## src/rtl/sd_blk_rd_rcvr.sv

```systemverilog
// SD card single-block read receiver for DAT0 in 1-bit bus mode.
// Detects the start bit, deserialises bytes MSB-first, checks CRC16 and the end bit.
module sd_blk_rd_rcvr #(
    parameter int          BLK_BYTES = 512,
    parameter logic [15:0] TIMEOUT   = 16'hFFFF
) (
    input  logic       clk,
    input  logic       reset,
    input  logic       sd_clk_en,
    input  logic       start,
    input  logic       dat0,
    output logic [7:0] rd_byte,
    output logic       rd_byte_vld,
    output logic       blk_done,
    output logic       crc_err,
    output logic       end_err,
    output logic       timeout_err,
    output logic       busy
);

    localparam int             BCW       = $clog2(BLK_BYTES + 1);
    localparam logic [BCW-1:0] LAST_BYTE = BCW'(BLK_BYTES - 1);

    typedef enum logic [2:0] {IDLE, WAIT_START, DATA, CRC, END_BIT, DONE} state_t;

    state_t         state;
    logic [2:0]     bit_cnt;
    logic [BCW-1:0] byte_cnt;
    logic [15:0]    tmo_cnt;
    logic [3:0]     crc_cnt;
    logic [15:0]    crc;
    logic [15:0]    rx_crc;
    logic [6:0]     shreg;

    // One serial step of CRC16-CCITT (x^16 + x^12 + x^5 + 1).
    function automatic logic [15:0] crc16_step(input logic [15:0] c, input logic b);
        logic fb;
        fb = c[15] ^ b;
        return {c[14:0], 1'b0} ^ (fb ? 16'h1021 : 16'h0000);
    endfunction

    always_ff @(posedge clk or negedge reset) begin
        if (!reset) begin
            state       <= IDLE;
            bit_cnt     <= '0;
            byte_cnt    <= '0;
            tmo_cnt     <= '0;
            crc_cnt     <= '0;
            crc         <= '0;
            rx_crc      <= '0;
            shreg       <= '0;
            rd_byte     <= 8'h00;
            rd_byte_vld <= 1'b0;
            blk_done    <= 1'b0;
            crc_err     <= 1'b0;
            end_err     <= 1'b0;
            timeout_err <= 1'b0;
            busy        <= 1'b0;
        end else begin
            rd_byte_vld <= 1'b0;
            blk_done    <= 1'b0;
            case (state)
                IDLE: begin
                    if (start) begin
                        bit_cnt     <= '0;
                        byte_cnt    <= '0;
                        tmo_cnt     <= '0;
                        crc_cnt     <= '0;
                        crc         <= '0;
                        rx_crc      <= '0;
                        crc_err     <= 1'b0;
                        end_err     <= 1'b0;
                        timeout_err <= 1'b0;
                        busy        <= 1'b1;
                        state       <= WAIT_START;
                    end
                end
                WAIT_START: begin
                    if (sd_clk_en) begin
                        if (!dat0) begin
                            state <= DATA;
                        end else begin
                            tmo_cnt <= tmo_cnt + 16'd1;
                            if (tmo_cnt + 16'd1 == TIMEOUT) begin
                                timeout_err <= 1'b1;
                                blk_done    <= 1'b1;
                                state       <= DONE;
                            end
                        end
                    end
                end
                DATA: begin
                    if (sd_clk_en) begin
                        shreg   <= {shreg[5:0], dat0};
                        crc     <= crc16_step(crc, dat0);
                        bit_cnt <= bit_cnt + 3'd1;
                        if (bit_cnt == 3'd7) begin
                            rd_byte     <= {shreg, dat0};
                            rd_byte_vld <= 1'b1;
                            byte_cnt    <= byte_cnt + BCW'(1);
                            if (byte_cnt == LAST_BYTE)
                                state <= CRC;
                        end
                    end
                end
                CRC: begin
                    if (sd_clk_en) begin
                        rx_crc  <= {rx_crc[14:0], dat0};
                        crc_cnt <= crc_cnt + 4'd1;
                        if (crc_cnt == 4'd15)
                            state <= END_BIT;
                    end
                end
                END_BIT: begin
                    if (sd_clk_en) begin
                        if (!dat0)
                            end_err <= 1'b1;
                        if (rx_crc != crc)
                            crc_err <= 1'b1;
                        blk_done <= 1'b1;
                        state    <= DONE;
                    end
                end
                DONE: begin
                    // blk_done was raised on entry; leave after exactly one clk.
                    busy  <= 1'b0;
                    state <= IDLE;
                end
                default: state <= IDLE;
            endcase
        end
    end

endmodule

```

## config.mk

```make
export PLATFORM = asap7
export DESIGN_NAME = sd_blk_rd_rcvr
export DESIGN_NICKNAME = d
export VERILOG_FILES = /design/src/rtl/sd_blk_rd_rcvr.sv
export SDC_FILE = /design/constraint.sdc
export NUM_CORES = 1
export LEC_CHECK = 0
export BUFFER_PORTS_ARGS = -buffer_cell BUFx2_ASAP7_75t_R
export CAP_MARGIN = 30
export CORE_MARGIN = 3
export CORE_UTILIZATION = 55
export CORNER = WC
export CTS_CLUSTER_SIZE = 8
export DETAILED_ROUTE_END_ITERATION = 8
export MAX_ROUTING_LAYER = M5
export PLACE_DENSITY = 0.83
export SETUP_SLACK_MARGIN = 50.0
export SLEW_MARGIN = 10
export SYNTH_ARGS = -nofsm -noshare
export SYNTH_HDL_FRONTEND = slang
export SYNTH_SLANG_ARGS = --single-unit
```

## constraint.sdc

```tcl
# times in ps, capacitances in fF
create_clock -name clk -period 539 [get_ports clk]
set_clock_uncertainty 10 [all_clocks]
set_input_delay 26.95 -clock clk [delete_from_list [all_inputs] [get_ports clk]]
set_output_delay 26.95 -clock clk [all_outputs]
set_load 1 [all_outputs]
```

==> summary.txt, run 1 <==
Status
  • Status: finished clean

Clock network
  • CTS root buffer: BUFx4
  • Clock transition at path regs: 39 ps
  • Worst-Skew Late Latency: 95 ps
  • Htree depth: 3
  • Clock Path Buffers: 2
  • CTS tree: built
  • Cts bufs inserted: 9
  • CTS Sinks: 89

Timing
  • Actual slew at the worst max-slew pin: 195 ps
  • WHS: 6.41 ps
  • Fmax: 2110 MHz
  • Final setup vio count: 0
  • TNS Setup: 0 ps
  • Final worst path period need: 474 ps
  • Fin. Hold Viols: 0
  • Tcrit/Tclk final: 87.9%
  • Unrepaired setup endpoints after global routing: no
  • Slew margin rel.: 38.9%
  • Final Slew Violations: 0

Setup path
  • Worst Path Required: 592 ps
  • Worst flop-to-flop path endpoint: state[2]
  • Reg2reg setup slack: 65 ps
  • Worst endpoint data arrival time: 527 ps
  • R2R depth: 5
  • CP endpoint kind: flip-flop
  • Worst setup path class: flip-flop to flip-flop
  • Worst-path maximum fanout: 5
  • CP startpoint kind: flip-flop
  • Critical R2R Launch: tmo_cnt[4]

Cells and area
  • Share of cells above drive strength 1: 28.4%
  • Fill cell count: 587
  • Fin nets: 552
  • Layout area overhead: 13.6%
  • Inserted Diodes: 0

Floorplanning
  • Io pins: 19
  • Die Y: 17.2 um
  • Die Area: 295 sq um
  • Width of the die: 17.2 um
  • FP Rows: 40
  • Core area: 120 sq um
  • Initial Utilization: 57.2%

Power and ir drop
  • Pwr dens: 7740 nW/um^2
  • Pleak: 730 nW
  • Maximum vdd drop: 4.38 mV
  • Final Power: 0.000604 W

Synth
  • Sequential share of the synthesized area: 49.1%
  • Unique masters post-synth: 37
  • Ranking of synthesized cells by area: DFFASRHQNx1, OA21x2, OAI21x1
  • Cell with the most instances after synthesis: DFFASRHQNx1
  • Yosys top cell area share: 49.1%
  • #FFs+latches synth: 89
  • Avg Inst Size Synth: 0.159 sq um
  • Ys async rst share: 100%
  • Cells after Synth: 432
  • Synth Warn #: 1
  • Main flop type after synthesis: DFFASRHQNx1
  • Leading area contributor after synthesis: DFFASRHQNx1
  • Synthesized area: 68.7 sq um
  • Most common library cells after synthesis: DFFASRHQNx1, OA21x2, INVx1, OR3x1, OAI21x1

Detailed routing
  • Routed len/inst: 1.96 um
  • Wire length on M4: 104 um
  • Final antenna-violating net count: 0
  • Final wirelength: 1.24 mm
  • Vias per std cell: 7.22
  • TritonRoute pass-1 iters: 4
  • Detailed-route DRC error count: 0
  • DR iter-0 viols: 155
  • DRT M2 WL: 448 um
  • DR vias: 4550
  • WL M3: 663 um

Placed design
  • Count of input and output buffers: 18
  • Post-DP HPWL: 889 um
  • RePlAce Congestion: 0.598

Global routing
  • Gr usage total: 6.63%
  • Largest net degree at the start of global routing: 56
  • Vias in the first global route: 4118
  • First-pass GRT wire length: 2.04 mm
  • Global route total overflow: 0

Hold path
  • Hold path cells: 3
  • Worst Hold End: tmo_cnt[11]
  • Hold wc startpoint: sd_clk_en
  • Min-Delay Path Class: input port to flip-flop

Run
  • Max Cap Viol: 0
worst max-delay path, stage by stage, from the launching register on:
cell and delay (ps):
DFFASRHQNx1 109, OR5x2 105, OA31x2 44, OR5x1 75, OR4x1 70, AOI211x1 29
per-stage QoR:
stage,cell area (sq um),setup slack [ps],util [%],cells
6_report,78.0,65.0,64.9,630
3_3_place_gp,75.2,71.4,62.6,604
2_1_floorplan,72.5,67.1,-,520
5_1_grt,78.0,53.3,64.9,630
4_1_cts,77.5,56.9,64.5,624
3_5_place_dp,75.2,63.2,62.6,604
logic make-up after synthesis:
family,count (synthesis),synth area share [%]
flops,89,49.1
buf+inv,62,5.37
xor+xnor,22,5.14
compound gates,129,22.7
other cells,1,0.0637
simple gates,129,17.6
how the worst max path moves through the flow:
stage / slack [ps] / depth (start not counted) / end / from
2_1_floorplan: 67 / 6 / blk_done / tmo_cnt[1]
3_3_place_gp: 71 / 6 / tmo_cnt[15] / tmo_cnt[3]
3_5_place_dp: 63 / 5 / state[1] / state[2]
4_1_cts: 57 / 5 / state[1] / state[2]
5_1_grt: 53 / 6 / tmo_cnt[15] / tmo_cnt[4]
6_report: 65 / 5 / state[2] / tmo_cnt[4]
final cells by class:
type                       count  area (sq um)  area share, %
tie                           89          3.89           4.99
inverter                      35          1.59           2.04
clock buffer                  13          1.68           2.15
timing repair buffer          43          3.48           4.47
sequential                    89          33.7           43.3
tap                           80          2.33           2.99
multi-input combinational    280          31.2           40.0
clock inverter                 1        0.0875          0.112
what timing repair did:
| action | in CTS | in global routing |
|---|---|---|
| setup endpoints to repair | 0 | 10 |
| endpoints found under the hold margin | 60 | 0 |
| setup buffers | 0 | 6 |
| hold buffers | 6 | 0 |
power breakdown:
part           leakage [nW]  switching (W)  internal, W
clock                  31.4      0.0000488    0.0000461
combinational           512       0.000122     0.000133
sequential              187      0.0000573     0.000196
metal layers:
layer	track usage (%)	vias to the layer above	part of all wire, %
M7	-	-	0
M6	-	0	0
M5	1.15	0	1.7
M4	1.54	27	8.4
M3	10.7	255	54
M2	11.3	2611	36
M1	-	1657	-
sequential cells by signal, indices dropped and copies added (netlist names):
signal	count
bit_cnt	3
blk_done	1
busy	1
byte_cnt	10
crc	16
crc_cnt	4
crc_err	1
end_err	1
rd_byte	8
rd_byte_vld	1
rx_crc	16
shreg	7
state	3
timeout_err	1
tmo_cnt	16
cell usage in the layout (no fill, tap or decap), types with 3 or more instances in the layout:
cell	instances
AND2x2	21
AND3x1	5
AND4x1	5
AO21x1	17
AO221x1	3
AO32x1	5
AOI211x1	5
AOI21x1	10
BUFx2	36
BUFx4	10
BUFx8	3
DFFASRHQNx1	89
INVx1	33
NAND2x1	20
NOR2x1	11
OA21x2	34
OA31x2	3
OAI21x1	27
OAI22x1	21
OR2x2	10
OR3x1	28
OR4x1	16
OR5x1	6
TIEHIx1	89
XNOR2x2	5
XOR2x2	17
No activity file was read; power rests on OpenSTA's default activity.
==> run 2, diff against run 1 <==
CORE_UTILIZATION = 62   (was 55)
PLACE_DENSITY = 0.91   (was 0.83)
==> summary.txt, run 2 (same netlist as run 1, synthesis figures left out) <==
Power and ir drop
  • Sw Pwr: 0.000230 W
  • Pleak: 714 nW
  • Pwr dens: 7510 nW/um^2
  • Clock power frac: 12.6%
  • Pint: 0.000350 W
  • Sequential power share: 43.8%
  • Switching part of the total power: 39.6%
  • Maximum vdd drop: 4.29 mV
  • Combinational power share: 43.6%

Timing
  • Unrepaired setup endpoints after global routing: no
  • Tcrit/Tclk final: 88.5%
  • Final setup vio count: 0
  • Slew margin rel.: 36.1%
  • Fmax: 2100 MHz
  • Fin. Hold Viols: 0
  • TNS Setup: 0 ps
  • Actual slew at the worst max-slew pin: 205 ps
  • WHS: 11.6 ps
  • Final Slew Violations: 0
  • Final worst path period need: 477 ps

Detailed routing
  • Routed len/inst: 1.99 um
  • TritonRoute pass-1 iters: 4
  • DR vias: 4555
  • Vias per std cell: 7.25
  • DR iter-0 viols: 118
  • Final antenna-violating net count: 0
  • Final wirelength: 1.25 mm
  • Detailed-route DRC error count: 0

Setup path
  • CP startpoint kind: flip-flop
  • Worst endpoint data arrival time: 543 ps
  • Worst setup path class: flip-flop to flip-flop
  • Worst Path Required: 604 ps
  • Reg2reg setup slack: 62 ps
  • CP endpoint kind: flip-flop
  • R2R depth: 6
  • Worst flop-to-flop path endpoint: tmo_cnt[15]
  • Worst-path maximum fanout: 8
  • Critical R2R Launch: tmo_cnt[4]

Floorplanning
  • Core area: 107 sq um
  • FP Rows: 38
  • Die Y: 16.5 um
  • Initial Utilization: 63.9%
  • Die Area: 273 sq um
  • Io pins: 19
  • Width of the die: 16.5 um

Clock network
  • CTS root buffer: BUFx2
  • Clock Path Buffers: 2
  • Clock transition at path regs: 64 ps
  • CTS Sinks: 89
  • Htree depth: 3
  • CTS tree: built
  • Cts bufs inserted: 9
  • Worst-Skew Late Latency: 104 ps

Cells and area
  • Area taken by multi-input logic gates: 31.2 sq um
  • Inserted Diodes: 0
  • Most frequent cells in the layout: DFFASRHQNx1, TIEHIx1, BUFx2
  • Fin nets: 553
  • Share of cells above drive strength 1: 28.6%
  • Fill cell count: 476
  • Top Registers: crc: 16 flops, rx_crc: 16 flops, tmo_cnt: 16 flops
  • Layout area overhead: 12.6%
  • Register Area: 33.7 sq um

Status
  • Status: finished clean

Hold path
  • Min-Delay Path Class: input port to asynchronous set/reset pin

Placed design
  • Count of input and output buffers: 18
  • Post-DP HPWL: 899 um
  • RePlAce Congestion: 0.593

Global routing
  • Gr usage total: 7.45%
  • Global route total overflow: 0
  • First-pass GRT wire length: 2.06 mm
  • Vias in the first global route: 4256
  • Largest net degree at the start of global routing: 47

Run
  • Max Cap Viol: 0
run 2: cell types whose count changed in the layout (fill, tap and decap cells not counted):
cell,before,now
BUFx10,2,0
BUFx2,36,49
BUFx3,2,1
BUFx4,10,1
BUFx8,3,1
INVx3,0,1
INVx4,2,3
INVx5,0,1
run 2: worst max-delay path, stage by stage (launching register included):
cell         delay, ps
DFFASRHQNx1        105
OR5x2              105
BUFx2               57
OR4x1               70
OR2x2               47
OAI21x1             19
AND2x2              35
run 2: power by group through the flow:
stage / logic [W] / clock network [W] / registers (W)
floorplan: 0.000223 / 0 / 0.000247
global placement: 0.000238 / 0 / 0.000259
detailed placement: 0.000245 / 0 / 0.000261
CTS: 0.000248 / 0.0000736 / 0.000256
global route: 0.000265 / 0.0000792 / 0.000259
finish: 0.000253 / 0.0000734 / 0.000254
run 2: area by class of cell:
cell class	instances	share of cell area (%)
clock inverters	4	0.452
repair buffers	44	4.45
flip-flops and latches	89	43.6
multi-input cells	280	40.3
well taps	76	2.87
tie cells	89	5.03
inverters	35	2.06
clock buffers	11	1.17
run 2: layer usage:
layer | routed length (um) | vias up | part of all wire (%) | GRT usage [%]
M7 | 0 | - | 0 | -
M2 | 394 | 2548 | 32 | 12.0
M4 | 120 | 35 | 9.6 | 1.44
M1 | - | 1660 | - | -
M3 | 701 | 312 | 56 | 12.5
M6 | 0 | 0 | 0 | -
M5 | 30 | 0 | 2.4 | 1.67
run 2: worst max path at each step:
stage | start | end | slack (ps) | cells past startpoint
6_report | tmo_cnt[4] | tmo_cnt[15] | 62 | 6
5_1_grt | state[2] | crc[0] | 54 | 4
4_1_cts | state[1] | tmo_cnt[15] | 58 | 5
3_5_place_dp | tmo_cnt[4] | tmo_cnt[15] | 61 | 6
3_3_place_gp | tmo_cnt[4] | tmo_cnt[15] | 70 | 6
2_1_floorplan | tmo_cnt[1] | blk_done | 67 | 6
run 2: repair_timing:
action | CTS | global route
pin swaps | 0 | 0
hold buffers | 9 | 0
setup buffers | 2 | 1
cloned | 0 | 0
setup endpoints to repair | 1 | 13
hold endpoints to repair | 53 | 0
run 2: through the flow:
step                instance area (sq um)  std cells  setup slack, ps  utilization, %  total power [W]
CTS                                  77.2        627             57.7            71.8         0.000578
global route                         77.3        628             54.0            71.9         0.000603
finish                               77.3        628             61.8            71.9         0.000581
detailed placement                   75.1        601             60.6            69.8         0.000505
floorplan                            72.5        520             67.1               -         0.000470
global placement                     75.1        601             69.8            69.8         0.000497
==> run 3, diff against run 2 <==
clock period = 450 ps   (was 539 ps; I/O delays follow)
==> summary.txt, run 3 (same netlist as run 1, synthesis figures left out) <==
Timing
  • Final Slew Violations: 0
  • Slew margin rel.: 50.2%
  • Tcrit/Tclk final: 103%
  • Final worst path period need: 466 ps
  • Actual slew at the worst max-slew pin: 160 ps
  • Unrepaired setup endpoints after global routing: yes
  • Post-route setup slack: -15.6 ps
  • Fmax: 2150 MHz
  • Fin. Hold Viols: 0
  • Final setup vio count: 4

Placed design
  • RePlAce Congestion: 0.604
  • Post-DP HPWL: 931 um
  • Area after DPL: 76.7 sq um
  • Count of input and output buffers: 18

Power and ir drop
  • Final Power: 0.000762 W
  • Maximum vdd drop: 4.91 mV
  • Pwr dens: 9230 nW/um^2
  • Pleak: 824 nW

Global routing
  • Global route total overflow: 0
  • Gr usage total: 7.70%
  • Vias in the first global route: 4467
  • Largest net degree at the start of global routing: 47
  • First-pass GRT wire length: 2.15 mm

Clock network
  • Clock Path Buffers: 2
  • Htree depth: 3
  • CTS Sinks: 89
  • CTS tree: built
  • Worst-Skew Late Latency: 100 ps
  • Cts bufs inserted: 9
  • CTS root buffer: BUFx2
  • Clock transition at path regs: 60 ps

Detailed routing
  • DR iter-0 viols: 161
  • WL M3: 769 um
  • TritonRoute pass-1 iters: 4
  • Detailed-route DRC error count: 0
  • Routed len/inst: 2.00 um
  • Final wirelength: 1.36 mm
  • Vias per std cell: 7.18
  • DR vias: 4856
  • Wire length on M4: 127 um
  • Final antenna-violating net count: 0
  • DRT M2 WL: 426 um

Cells and area
  • Top Registers: crc: 16 flops, rx_crc: 16 flops, tmo_cnt: 16 flops
  • Design area: 82.6 sq um
  • Fin nets: 603
  • Fill cell count: 451
  • Inserted Diodes: 0
  • Share of cells above drive strength 1: 35.7%
  • Layout area overhead: 20.3%
  • Most frequent cells in the layout: DFFASRHQNx1, TIEHIx1, BUFx2

Floorplanning
  • Die Area: 273 sq um
  • Width of the die: 16.5 um
  • FP Rows: 38
  • Core area: 107 sq um
  • Initial Utilization: 63.9%
  • Die Y: 16.5 um
  • Io pins: 19

Setup path
  • Crit path max-delay family: simple AND/OR/NAND/NOR gates
  • WP buf/inv: 0
  • Worst setup path class: flip-flop to flip-flop
  • CP endpoint kind: flip-flop
  • Crit-path max cell delay: 108 ps
  • Worst endpoint data arrival time: 525 ps
  • CP Cell Sequence: OR5x2, OA31x2, OR5x1, OR4x1, OAI22x1
  • Worst-path maximum fanout: 7
  • Worst Path Required: 510 ps
  • Slowest CP cell: OR5x2
  • CP startpoint kind: flip-flop

Run
  • Max Cap Viol: 0

Status
  • Status: finished with violations
  • Failing checks: negative setup slack

Hold path
  • Min-Delay Path Class: input port to asynchronous set/reset pin
==> run 3: cell count changes in the layout (fill, tap and decap cells not counted), sizes merged <==
cell | before | now
BUF | 55 | 106
INV | 39 | 35
OR2 | 11 | 12
==> run 3: final timing paths <==
kind | slack (ps) | startpoint | endpoint | cells past startpoint
setup / recovery | -16 | tmo_cnt[1] | blk_done | 5
hold / removal | 10 | reset | crc[15] | 5
setup reg to reg | -16 | tmo_cnt[1] | blk_done | 5
hold reg to reg | 69 | rx_crc[1] | rx_crc[2] | 1
max in group asynchronous | 353 | reset | crc[8] | 5
min in group clk | 13 | start | timeout_err | 5
==> run 3: area by class of cell <==
cell class / instances / area, sq um / share of cell area, %
sequential: 89 / 33.7 / 40.9
multi-input combinational: 281 / 32.1 / 38.8
timing repair buffer: 93 / 7.71 / 9.34
tie: 89 / 3.89 / 4.71
tap: 76 / 2.22 / 2.68
inverter: 35 / 1.78 / 2.15
clock buffer: 13 / 1.18 / 1.43
==> run 3: layer usage <==
metal	part of all wire, %	vias to the layer above	track usage (%)
M1	-	1759	-
M2	31	2725	12.2
M3	57	322	13.4
M4	9.4	50	1.15
M5	2.4	0	1.57
M6	0	0	-
M7	0	-	-
==> run 3: per-stage QoR <==
stage	std cells	setup slack [ps]	hold WS [ps]	utilization [%]	TNS [ps]
detailed placement	617	-6.70	58.6	71.3	-14.2
CTS	660	-10.4	7.62	75.3	-33.0
global route	676	-21.4	4.72	76.8	-84.5
floorplan	520	-20.9	-15.7	-	-60.8
global placement	617	-1.57	55.6	71.3	-1.57
finish	676	-15.6	10.1	76.8	-51.2
==> run 3: power breakdown <==
group	switching (W)	total [W]	internal, W
registers	0.0000568	0.000291	0.000234
clock network	0.0000548	0.0000871	0.0000322
logic	0.000181	0.000384	0.000202
total	0.000293	0.000762	0.000468
==> run 3: what timing repair did <==
action,in CTS,in global routing
hold endpoints to repair,55,0
hold buffers,9,0
cloned,0,1
endpoints found under the setup margin,81,41
setup buffers,21,15
pin swaps,11,16
==> run 3: worst reg2reg max path: cells and delay by family, from the launching register on <==
| family | cells | stage delay [ps] |
|---|---|---|
| DFF | 1 | 106 |
| and+or+nand+nor | 3 | 248 |
| AOI/OAI and AO/OA | 2 | 71 |
